### src/rtl/prio_encoder_seq.sv
// Sequential priority encoder: accepts a WIDTH-bit request mask and emits the
// index of every set bit, one beat per cycle, in MSB-first or LSB-first order.
module prio_encoder_seq #(
  parameter int WIDTH     = 8,
  parameter int OUT_W     = $clog2(WIDTH),
  parameter bit MSB_FIRST = 1'b1
) (
  input  logic             clk,
  input  logic             rst_n,
  input  logic             in_valid,
  output logic             in_ready,
  input  logic [WIDTH-1:0] din,
  output logic             out_valid,
  input  logic             out_ready,
  output logic [OUT_W-1:0] dout,
  output logic             out_last,
  output logic             zero
);

  typedef enum logic [0:0] {
    IDLE = 1'b0,
    EMIT = 1'b1
  } state_t;

  state_t           state_r;
  logic [WIDTH-1:0] pending_r;
  logic [OUT_W-1:0] dout_r;
  logic             out_valid_r;
  logic             out_last_r;
  logic             zero_r;

  logic [WIDTH-1:0] scan_src_s;
  logic [WIDTH-1:0] scan_rem_s;
  logic [OUT_W-1:0] scan_idx_s;
  logic             scan_empty_s;

  // Winning index of a mask; the later match in scan order takes priority.
  // An all-zero mask yields index 0, which is exactly the zero-beat value.
  function automatic logic [OUT_W-1:0] prio_index(input logic [WIDTH-1:0] mask);
    logic [OUT_W-1:0] idx;
    idx = {OUT_W{1'b0}};
    if (MSB_FIRST) begin
      for (int i = 0; i < WIDTH; i++) begin
        idx = mask[i] ? OUT_W'(i) : idx;
      end
    end else begin
      for (int i = WIDTH - 1; i >= 0; i--) begin
        idx = mask[i] ? OUT_W'(i) : idx;
      end
    end
    return idx;
  endfunction

  function automatic logic [WIDTH-1:0] onehot(input logic [OUT_W-1:0] idx);
    logic [WIDTH-1:0] bm;
    bm      = {WIDTH{1'b0}};
    bm[idx] = 1'b1;
    return bm;
  endfunction

  // Scan the incoming mask in IDLE so the first beat is ready one cycle after acceptance
  always_comb begin
    scan_src_s = pending_r;
    if (state_r == IDLE) begin
      scan_src_s = din;
    end else begin
      scan_src_s = pending_r;
    end
    scan_idx_s   = prio_index(scan_src_s);
    scan_rem_s   = scan_src_s & ~onehot(scan_idx_s);
    scan_empty_s = (scan_rem_s == {WIDTH{1'b0}});
  end

  // Handshake FSM with registered beat outputs; a stalled beat holds everything
  always_ff @(posedge clk or negedge rst_n) begin
    if (!rst_n) begin
      state_r     <= IDLE;
      pending_r   <= {WIDTH{1'b0}};
      dout_r      <= {OUT_W{1'b0}};
      out_valid_r <= 1'b0;
      out_last_r  <= 1'b0;
      zero_r      <= 1'b0;
    end else begin
      case (state_r)
        IDLE: begin
          if (in_valid) begin
            pending_r   <= scan_rem_s;
            dout_r      <= scan_idx_s;
            out_valid_r <= 1'b1;
            out_last_r  <= scan_empty_s;
            zero_r      <= (din == {WIDTH{1'b0}});
            state_r     <= EMIT;
          end else begin
            state_r <= IDLE;
          end
        end
        EMIT: begin
          if (out_valid_r && out_ready) begin
            if (out_last_r) begin
              dout_r      <= {OUT_W{1'b0}};
              out_valid_r <= 1'b0;
              out_last_r  <= 1'b0;
              zero_r      <= 1'b0;
              state_r     <= IDLE;
            end else begin
              pending_r  <= scan_rem_s;
              dout_r     <= scan_idx_s;
              out_last_r <= scan_empty_s;
            end
          end else begin
            state_r <= EMIT;
          end
        end
        default: begin
          state_r     <= IDLE;
          pending_r   <= {WIDTH{1'b0}};
          dout_r      <= {OUT_W{1'b0}};
          out_valid_r <= 1'b0;
          out_last_r  <= 1'b0;
          zero_r      <= 1'b0;
        end
      endcase
    end
  end

  assign in_ready  = (state_r == IDLE);
  assign out_valid = out_valid_r;
  assign dout      = dout_r;
  assign out_last  = out_last_r;
  assign zero      = zero_r;

endmodule

### config.mk
export PLATFORM = ihp-sg13g2
export DESIGN_NAME = prio_encoder_seq
export DESIGN_NICKNAME = d
export VERILOG_FILES = /design/src/rtl/prio_encoder_seq.sv
export SDC_FILE = /design/constraint.sdc
export NUM_CORES = 1
export LEC_CHECK = 0
export BUFFER_PORTS_ARGS = -buffer_cell sg13g2_buf_2
export CAP_MARGIN = 20
export CORE_AREA = 25 25 88 91
export CTS_CLUSTER_DIAMETER = 40
export DETAILED_ROUTE_END_ITERATION = 8
export DIE_AREA = 0 0 113 116
export PLACE_DENSITY = 0.67
export SLEW_MARGIN = 20
export SYNTH_ARGS = -nofsm -noshare
export SYNTH_HDL_FRONTEND = slang
export SYNTH_SLANG_ARGS = --single-unit
export TNS_END_PERCENT = 5
### constraint.sdc
create_clock -name clk -period 1 [get_ports clk]
set_input_delay 0.1 -clock clk [delete_from_list [all_inputs] [get_ports clk]]
set_output_delay 0.1 -clock clk [all_outputs]
set_load 0.05 [all_outputs]
==> results of run 1 <==
-- state kept, by name, summed over array words and instances, names as in the netlist --
name and cells:
out_valid 1, out_last 1, state_r 1, zero 1
dout 3, pending_r 7
-- logic make-up after synthesis --
group,count (synthesis),share of synthesized area [%]
buffers and inverters,16,8.48
DFF,14,40.0
AOI/OAI and AO/OA,42,25.1
and+or+nand+nor,48,25.2
muxes,1,1.17
-- layer usage --
layer	part of all wire [%]	GRT usage, %	vias to the layer above
Metal3	46	6.47	26
Metal5	0	0	-
Metal1	-	-	501
Metal4	2.7	0.0352	0
Metal2	51	10.2	428
-- worst max-delay path, stage by stage, from the launching register on --
cell      delay, ns
dfrbpq_2       0.23
buf_8          0.09
inv_8          0.02
mux2_2         0.21
nor3_2         0.12
a22oi_1        0.09
a21o_1         0.12
-- cells in the final DEF (no fill, tap or decap), types with 5 or more instances in the layout --
cell type / Yosys / final
a22oi_1: 7 / 7
buf_2: 0 / 26
o21ai_1: 17 / 17
inv_1: 12 / 11
buf_1: 0 / 10
nor2_1: 13 / 13
a21oi_1: 10 / 9
dfrbpq_1: 14 / 11
nor3_2: 2 / 5
nand2_1: 10 / 10
-- power by group through the flow --
stage               Sequential (mW)  Clock, mW  Combinational, mW
floorplan                      1.23          0              0.708
global placement               1.11          0               1.14
detailed placement             1.12          0               1.14
CTS                            1.09      0.203               1.16
global route                   1.12      0.224               1.32
finish                         1.10      0.197               1.20
-- repair_timing --
item                                    in CTS  in global routing
endpoints found under the setup margin       8                 10
resized for setup                            2                  9
setup buffers                                1                  2
hold buffers                                 0                  0
pin swaps                                    1                  7
-- path summary, 6_finish.rpt --
kind	endpoint	cells after the start	slack (ns)
setup / recovery	pending_r[1]	6	0.02
hold / removal	pending_r[6]	3	0.12
setup reg to reg	pending_r[1]	6	0.02
hold reg to reg	dout[1]	2	0.31
max in group asynchronous	pending_r[1]	2	0.64
min in group asynchronous	pending_r[0]	1	0.15
-- layout make-up --
cell class | count | share of cell area, %
multi-input cells | 91 | 44.8
flip-flops and latches | 14 | 34.0
repair buffers | 34 | 15.3
inverters | 13 | 4.19
clock buffers | 4 | 1.69
==> run summary, run 1 <==
outcome: finished clean
Syn Area/Cell: 14.2 um2
largest area contributor in the netlist: dfrbpq_1
Top FF cell, synth: dfrbpq_1
DRT Wirelength: 3800 um
switching power: 0.937 mW
CTS root buffer: buf_2
worst slew pin tran: 0.204 ns
placed instance count: 149
Routed Antenna Nets: 0
Die Area: 0.0131 mm2
CP Capture Type: flip-flop
power per cell area: 1230 mW/mm2
Setup CP Type: reg2reg
layout cell share with drive strength beyond 1: 30.8%
via count: 955
vias per cell: 6.12
Clock transition at path regs: 0.08 ns
Max Buffers Root-to-Sink: 2
top cells by count, synth: 17 x o21ai_1, 14 x dfrbpq_1, 13 x nor2_1
Clock Sinks: 14
violation count after the first detailed-route iteration: 65
tap cell count: 0
NumNets Final: 169
Clk pwr share: 7.9%
I/O pins: 19
Die X: 113 um
Final Hold Vio Count: 0
Setup TNS: 0 ns
clk_skew: 0.00595 ns
Tcrit/Tclk final: 98.3%
crit path launch: state_r
crit-path max FO: 5
max-cap viol count: 0
core area: 0.00401 mm2
clock period minus worst slack: 0.983 ns
RD Place Congestion: 0.497
Max IR drop VDD: 0.0205 V
total iterations of the first detailed-routing run: 4
initial antenna violation count: 0
Initial Util: 42.7%
CTS buffer count: 3
Final Max Slew Viols: 0
pre-CTS setup slack: -0.0242 ns
Clock Latency Late Sink: 0.18 ns
Hold Startpoint: in_valid
WL Metal2: 1960 um
Layout Utilization: 50.8%
global route total overflow: 0
Post-DP Area: 0.00193 mm2
Rows: 17
max-fanout violation count: 0
CP Launch Type: flip-flop
wire per inst: 24.4 um
Fin Hold WS: 0.117 ns
Die Span Y: 116 um
GRT Util Overall: 4.09%
largest net degree at the start of global routing: 9
Worst EP required: 1.08 ns
Switching Share: 37.5%
Sequential Power Share: 44.1%
Yosys cell types: 27
FMAX: 1.02 GHz
ant diodes: 0
first-pass GRT wire length: 6000 um
vias in the first global route: 965
Leak: 132 nW
DP HPWL: 3070 um
post-synthesis cell area: 0.00171 mm2
final non-filler cell total: 156
top-count cell post-synth: o21ai_1
RSZ-0062 raised after global routing: true
Worst slew margin: 91.9%
final setup vio count: 0
Yosys top cell area share: 40.0%
Metal4 Routed Length: 101 um
fin worst setup slack: 0.0172 ns
Internal: 1.56 mW
data arrival time of the worst path: 1.06 ns
Mapped Cells: 121
multi-input logic area: 913 um2
main area contributors after synthesis: dfrbpq_1 40%, o21ai_1 9.0%, nor2_1 5.5%
Synth Net Count: 133
area delta synth->final: 18.9%
port bufs: 18
DRC violations left: 0
register area: 691 um2
FF+latch count, synth: 14
Hold WC Path Type: in2reg
htree depth: 1
synth warn: 1
Metal3 routed WL: 1750 um
sequential-to-total area share from yosys stat: 40.0%
fill cell count: 254
Design Power: 2.49 mW
combinational share of power: 48.0%
CTS tree: done
reg2reg start: state_r
Design Area, Final: 0.00204 mm2
(Power assumes the default switching activity.)
==> inputs of run 2 (changes only) <==
--- a/config.mk
+++ b/config.mk
@@ -12,6 +12,7 @@
 export DETAILED_ROUTE_END_ITERATION = 8
 export DIE_AREA = 0 0 113 116
 export PLACE_DENSITY = 0.67
+export REMOVE_ABC_BUFFERS = 1
 export SLEW_MARGIN = 20
 export SYNTH_ARGS = -nofsm -noshare
 export SYNTH_HDL_FRONTEND = slang
==> run 2 against run 1 <==
  * Core utilization is 0.18 points lower
  * Clock power decreased by 11%
  * Design area decreased by 0.36%
  * Critical path type unchanged
  * Critical endpoint is now pending_r[0]
  * Highest routed layer unchanged
==> run summary, run 2 (same netlist as run 1, synthesis figures left out) <==
first-pass GRT wire length: 6030 um (was 6000 um)
max incr delay on CP: 0.22 ns (was 0.23 ns)
Rows: 17 (unchanged)
Routed Antenna Nets: 0 (unchanged)
wire per inst: 25.1 um (was 24.4 um)
RSZ-0062 raised after global routing: true (unchanged)
FMAX: 1.01 GHz (was 1.02 GHz)
CP Capture Type: flip-flop (unchanged)
Die X: 113 um (unchanged)
Tcrit/Tclk final: 98.9% (was 98.3%)
outcome: finished clean (unchanged)
final setup vio count: 0 (unchanged)
DP HPWL: 3150 um (was 3070 um)
largest net degree at the start of global routing: 9 (unchanged)
clk_skew: 0.00161 ns (was 0.00595 ns)
CP max stage cell: dfrbpq_2 (unchanged)
Hold WC Path Type: in2reg (unchanged)
NumNets Final: 170 (was 169)
Final Max Slew Viols: 0 (unchanged)
GRT Util Overall: 4.14% (was 4.09%)
max-cap viol count: 0 (unchanged)
delay-heaviest family, CP: compound AO/OA/AOI/OAI gates (was flip-flops)
Die Span Y: 116 um (unchanged)
Leak: 131 nW (was 132 nW)
Initial Util: 42.7% (unchanged)
CTS buffer count: 3 (unchanged)
power per cell area: 1230 mW/mm2 (about the same)
crit-path max FO: 8 (was 5)
fill cell count: 255 (was 254)
Worst slew margin: 90.1% (was 91.9%)
vias per cell: 6.38 (was 6.12)
Worst EP required: 1.07 ns (was 1.08 ns)
most frequent cells in the layout: 31 x buf_2, 17 x o21ai_1, 12 x nor2_1 (was 26 x buf_2, 17 x o21ai_1, 13 x nor2_1)
worst slew pin tran: 0.248 ns (was 0.204 ns)
most flop-heavy register: pending_r (unchanged)
Fin Hold WS: 0.119 ns (was 0.117 ns)
layout cell share with drive strength beyond 1: 33.3% (was 30.8%)
max reg flops: 7 (unchanged)
Setup CP Type: reg2reg (unchanged)
data arrival time of the worst path: 1.06 ns (about the same)
clock period minus worst slack: 0.989 ns (was 0.983 ns)
tap cell count: 0 (unchanged)
cell breakdown of the critical path: buf_4, nor3_2, a21oi_1, nor4_2, nor3_1, a21o_1 (was buf_8, inv_8, mux2_2, nor3_2, a22oi_1, a21o_1)
htree depth: 1 (unchanged)
most common cell after layout, fill and taps aside: buf_2 (unchanged)
port bufs: 18 (unchanged)
Clock Latency Late Sink: 0.18 ns (about the same)
DRT Wirelength: 3920 um (was 3800 um)
core area: 0.00401 mm2 (unchanged)
max-fanout violation count: 0 (unchanged)
I/O pins: 19 (unchanged)
Setup TNS: 0 ns (unchanged)
area delta synth->final: 18.4% (was 18.9%)
Die Area: 0.0131 mm2 (unchanged)
Clock transition at path regs: 0.08 ns (about the same)
ant diodes: 0 (unchanged)
total iterations of the first detailed-routing run: 4 (unchanged)
CTS root buffer: buf_2 (unchanged)
violation count after the first detailed-route iteration: 98 (was 65)
Metal3 routed WL: 1690 um (was 1750 um)
DRC violations left: 0 (unchanged)
Max Buffers Root-to-Sink: 2 (unchanged)
CP Launch Type: flip-flop (unchanged)
Max IR drop VDD: 0.0103 V (was 0.0205 V)
WL Metal2: 2100 um (was 1960 um)
RD Place Congestion: 0.497 (about the same)
global route total overflow: 0 (unchanged)
via count: 996 (was 955)
Clock Sinks: 14 (unchanged)
WP buf/inv: 1 (was 2)
Metal4 Routed Length: 131 um (was 101 um)
vias in the first global route: 939 (was 965)
initial antenna violation count: 0 (unchanged)
Final Hold Vio Count: 0 (unchanged)
CTS tree: done (unchanged)
==> run 2: changes by cell type in the layout (fill, tap and decap cells not counted) <==
cell and change:
buf_2 +5, buf_4 +1, nor3_1 +1, nor2_1 -1
buf_8 -1, nor2b_2 -1, nor3_2 -1, buf_1 -5
nor2_2 +1, nor2b_1 +1
==> run 2: worst reg2reg max path: stages, from the launching register on <==
cell      delay (ns)
dfrbpq_2        0.22
buf_4           0.12
nor3_2          0.05
a21oi_1         0.20
nor4_2          0.10
nor3_1          0.10
a21o_1          0.09
==> run 2: through the flow <==
step | setup slack, ns | std cells | total power [mW] | area, um2 | utilization [%]
after floorplan | -0.218 | 118 | 1.89 | 1650 | -
final | 0.0110 | 156 | 2.49 | 2030 | 50.6
after CTS | 0.00319 | 155 | 2.47 | 2000 | 50.0
after global routing | -0.0431 | 156 | 2.64 | 2030 | 50.6
after global placement | -0.0270 | 149 | 2.22 | 1930 | 48.1
after detailed placement | -0.0455 | 149 | 2.25 | 1930 | 48.1
==> run 2: final cells by class <==
| type | instances | area (um2) | share of cell area [%] |
|---|---|---|---|
| clock buffer | 3 | 27.2 | 1.34 |
| multi-input combinational | 91 | 905 | 44.6 |
| sequential | 14 | 691 | 34.1 |
| inverter | 13 | 85.3 | 4.20 |
| timing repair buffer | 35 | 319 | 15.7 |
==> run 2: worst paths after layout <==
| kind | startpoint | to | slack, ns | depth (start not counted) |
|---|---|---|---|---|
| worst max-delay path | state_r | pending_r[0] | 0.01 | 6 |
| worst min-delay path | in_valid | pending_r[6] | 0.12 | 3 |
| worst max register to register | state_r | pending_r[0] | 0.01 | 6 |
| worst min register to register | zero | zero | 0.31 | 2 |
| max in group asynchronous | rst_n | out_last | 0.63 | 2 |
| min in group asynchronous | rst_n | pending_r[1] | 0.16 | 1 |
==> run 2: routing by layer <==
| metal | up-vias | part of all wire, % | track usage, % |
|---|---|---|---|
| Metal2 | 466 | 53 | 10.5 |
| Metal1 | 501 | - | - |
| Metal3 | 29 | 43 | 6.41 |
| Metal5 | - | 0 | 0 |
| Metal4 | 0 | 3.3 | 0 |
==> run 2: repair_timing <==
item                       4_1_cts  5_1_grt
setup endpoints to repair        1        9
hold buffers                     0        0
resized for setup                7        6
setup buffers                    3        1
pin swaps                        4        6
==> run 2: report_power, final <==
part / internal (mW) / total [mW] / switching [mW]
registers: 1.00 / 1.10 / 0.0950
clock network: 0.0607 / 0.176 / 0.115
logic: 0.482 / 1.22 / 0.738
==> inputs of run 3 (changes only) <==
--- a/config.mk
+++ b/config.mk
@@ -5,13 +5,13 @@
 export SDC_FILE = /design/constraint.sdc
 export NUM_CORES = 1
 export LEC_CHECK = 0
-export BUFFER_PORTS_ARGS = -buffer_cell sg13g2_buf_2
 export CAP_MARGIN = 20
 export CORE_AREA = 25 25 88 91
 export CTS_CLUSTER_DIAMETER = 40
 export DETAILED_ROUTE_END_ITERATION = 8
 export DIE_AREA = 0 0 113 116
-export PLACE_DENSITY = 0.67
+export DONT_BUFFER_PORTS = 1
+export PLACE_DENSITY = 0.61
 export REMOVE_ABC_BUFFERS = 1
 export SLEW_MARGIN = 20
 export SYNTH_ARGS = -nofsm -noshare
==> run 3 against run 2 <==
  * The run now ends with max-fanout violations, negative setup slack unresolved
  * Flip-flop and latch count did not move
  * Wire length rose by 0.33%
  * Count of clock-buffer cells in the layout did not move
  * Cell count fell by 5.1%
  * Design area fell by 0.45%
  * Register-to-register slack got worse by 0.04 ns
  * Die area did not move
  * Critical path depth did not move
  * Highest routed layer unchanged
  * Sequential share of layout area rose by 0.063 points
  * Total power rose by 1.1%
  * Sequential power barely moved
==> run summary, run 3 (same netlist as run 1, synthesis figures left out) <==
htree depth: 1 (unchanged)
multi-input logic area: 907 um2 (was 905 um2)
Worst slew margin: 88.6% (was 90.1%)
largest net degree at the start of global routing: 15 (was 9)
Worst R2R End: pending_r[1] (was pending_r[0])
crit-path max FO: 5 (was 8)
flop-to-flop setup slack: -0.03 ns (was 0.01 ns)
crit path launch: state_r (unchanged)
Final Hold Vio Count: 0 (unchanged)
Tcrit/Tclk final: 103% (was 98.9%)
max-fanout violation count: 1 (was 0)
power per cell area: 1250 mW/mm2 (was 1230 mW/mm2)
FMAX: 0.973 GHz (was 1.01 GHz)
final setup vio count: 2 (was 0)
area delta synth->final: 17.9% (was 18.4%)
NumNets Final: 162 (was 170)
most flop-heavy register: pending_r (unchanged)
total iterations of the first detailed-routing run: 4 (unchanged)
vias per cell: 6.57 (was 6.38)
delay-heaviest family, CP: flip-flops (was compound AO/OA/AOI/OAI gates)
Die Area: 0.0131 mm2 (unchanged)
Worst EP required: 1.07 ns (about the same)
initial antenna violation count: 0 (unchanged)
Max Buffers Root-to-Sink: 2 (unchanged)
port bufs: 0 (was 18)
first-pass GRT wire length: 5960 um (was 6030 um)
Die Span Y: 116 um (unchanged)
global route total overflow: 0 (unchanged)
layout cell share with drive strength beyond 1: 19.6% (was 33.3%)
vias in the first global route: 912 (was 939)
max reg flops: 7 (unchanged)
Clock transition at path regs: 0.08 ns (about the same)
violation count after the first detailed-route iteration: 118 (was 98)
max-cap viol count: 0 (unchanged)
CP max stage cell: dfrbpq_2 (unchanged)
GRT Util Overall: 4.06% (was 4.14%)
Rows: 17 (unchanged)
RD Place Congestion: 0.490 (was 0.497)
fill cell count: 240 (was 255)
core area: 0.00401 mm2 (unchanged)
DRT Wirelength: 3930 um (was 3920 um)
Max IR drop VDD: 0.00546 V (was 0.0103 V)
CTS root buffer: buf_2 (unchanged)
cell breakdown of the critical path: buf_8, inv_8, mux2_2, nor3_2, a22oi_1, a21o_1 (was buf_4, nor3_2, a21oi_1, nor4_2, nor3_1, a21o_1)
register area: 689 um2 (was 691 um2)
Initial Util: 42.7% (unchanged)
worst setup path end: pending_r[1] (was pending_r[0])
reg2reg start: state_r (unchanged)
Hold WC Path Type: in2reg (unchanged)
I/O pins: 19 (unchanged)
most frequent cells in the layout: 17 x o21ai_1, 15 x buf_1, 12 x nor2_1, 12 x dfrbpq_1, 11 x inv_1 (was 31 x buf_2, 17 x o21ai_1, 12 x nor2_1)
ant diodes: 0 (unchanged)
wire per inst: 26.5 um (was 25.1 um)
fin worst setup slack: -0.0273 ns (was 0.0110 ns)
CTS tree: done (unchanged)
Routed Antenna Nets: 0 (unchanged)
clock period minus worst slack: 1.03 ns (was 0.989 ns)
Clock Latency Late Sink: 0.18 ns (about the same)
Clock Sinks: 14 (unchanged)
max incr delay on CP: 0.24 ns (was 0.22 ns)
final non-filler cell total: 148 (was 156)
WP buf/inv: 2 (was 1)
critical path depth in cells: 6 (unchanged)
worst slew pin tran: 0.285 ns (was 0.248 ns)
DRC violations left: 0 (unchanged)
violated checks: max-fanout violations, negative setup slack
Leak: 134 nW (was 131 nW)
Layout Utilization: 50.4% (was 50.6%)
Setup CP Type: reg2reg (unchanged)
pre-CTS setup slack: -0.00268 ns (was -0.0455 ns)
clk_skew: 0.00504 ns (was 0.00161 ns)
via count: 972 (was 996)
CTS buffer count: 3 (unchanged)
outcome: complete, but fails checks (was finished clean)
DP HPWL: 3020 um (was 3150 um)
placed instance count: 138 (was 149)
reg2reg path depth: 6 (unchanged)
RSZ-0062 raised after global routing: true (unchanged)
tap cell count: 0 (unchanged)
most common cell after layout, fill and taps aside: o21ai_1 (was buf_2)
Die X: 113 um (unchanged)
data arrival time of the worst path: 1.10 ns (was 1.06 ns)
CP Launch Type: flip-flop (unchanged)
Final Max Slew Viols: 0 (unchanged)
CP Capture Type: flip-flop (unchanged)
Fin Hold WS: 0.0128 ns (was 0.119 ns)
run 3: final cells by class:
| cell class | instances | area share (%) |
|---|---|---|
| clock buffer | 3 | 1.35 |
| inverter | 13 | 4.22 |
| multi-input combinational | 91 | 44.9 |
| sequential | 14 | 34.1 |
| timing repair buffer | 27 | 15.4 |
run 3: per-layer routing:
| layer | GRT usage [%] | wire length [um] | up-vias |
|---|---|---|---|
| Metal3 | 6.41 | 1720 | 45 |
| Metal1 | - | - | 490 |
| Metal5 | 0 | 0 | - |
| Metal4 | 0.316 | 280 | 0 |
| Metal2 | 9.88 | 1930 | 437 |
run 3: power breakdown:
part / switching, mW / internal, mW / total (mW)
logic: 0.737 / 0.506 / 1.24
registers: 0.0996 / 1.00 / 1.10
clock network: 0.115 / 0.0607 / 0.176
run 3: metrics by stage:
stage | setup TNS [ns] | power [mW] | cell area (um2)
3_5_place_dp | -0.00316 | 2.21 | 1820
3_3_place_gp | 0 | 2.19 | 1820
5_1_grt | -0.200 | 2.68 | 2020
2_1_floorplan | -1.64 | 1.89 | 1650
6_report | -0.0312 | 2.52 | 2020
4_1_cts | 0 | 2.38 | 1850
run 3: how the worst min path moves through the flow:
stage,startpoint,to,depth (start not counted)
6_report,din[3],pending_r[3],2
5_1_grt,din[3],pending_r[3],2
4_1_cts,din[4],pending_r[4],2
3_5_place_dp,rst_n,pending_r[0],0
3_3_place_gp,rst_n,dout[1],0
2_1_floorplan,rst_n,dout[0],0
run 3: repair_timing:
item	CTS	global route
pin swaps	0	8
resized for setup	1	14
endpoints found under the setup margin	6	10
setup buffers	0	3
hold endpoints to repair	0	12
hold buffers	0	4
run 3: worst register-to-register path: cells and delay by family (launching register included):
kind	cells	stage delay (ns)
AO/OA/AOI/OAI	2	0.22
multiplexers	1	0.22
buffers and inverters	2	0.13
AND/OR/NAND/NOR	1	0.13
flip-flops	1	0.24
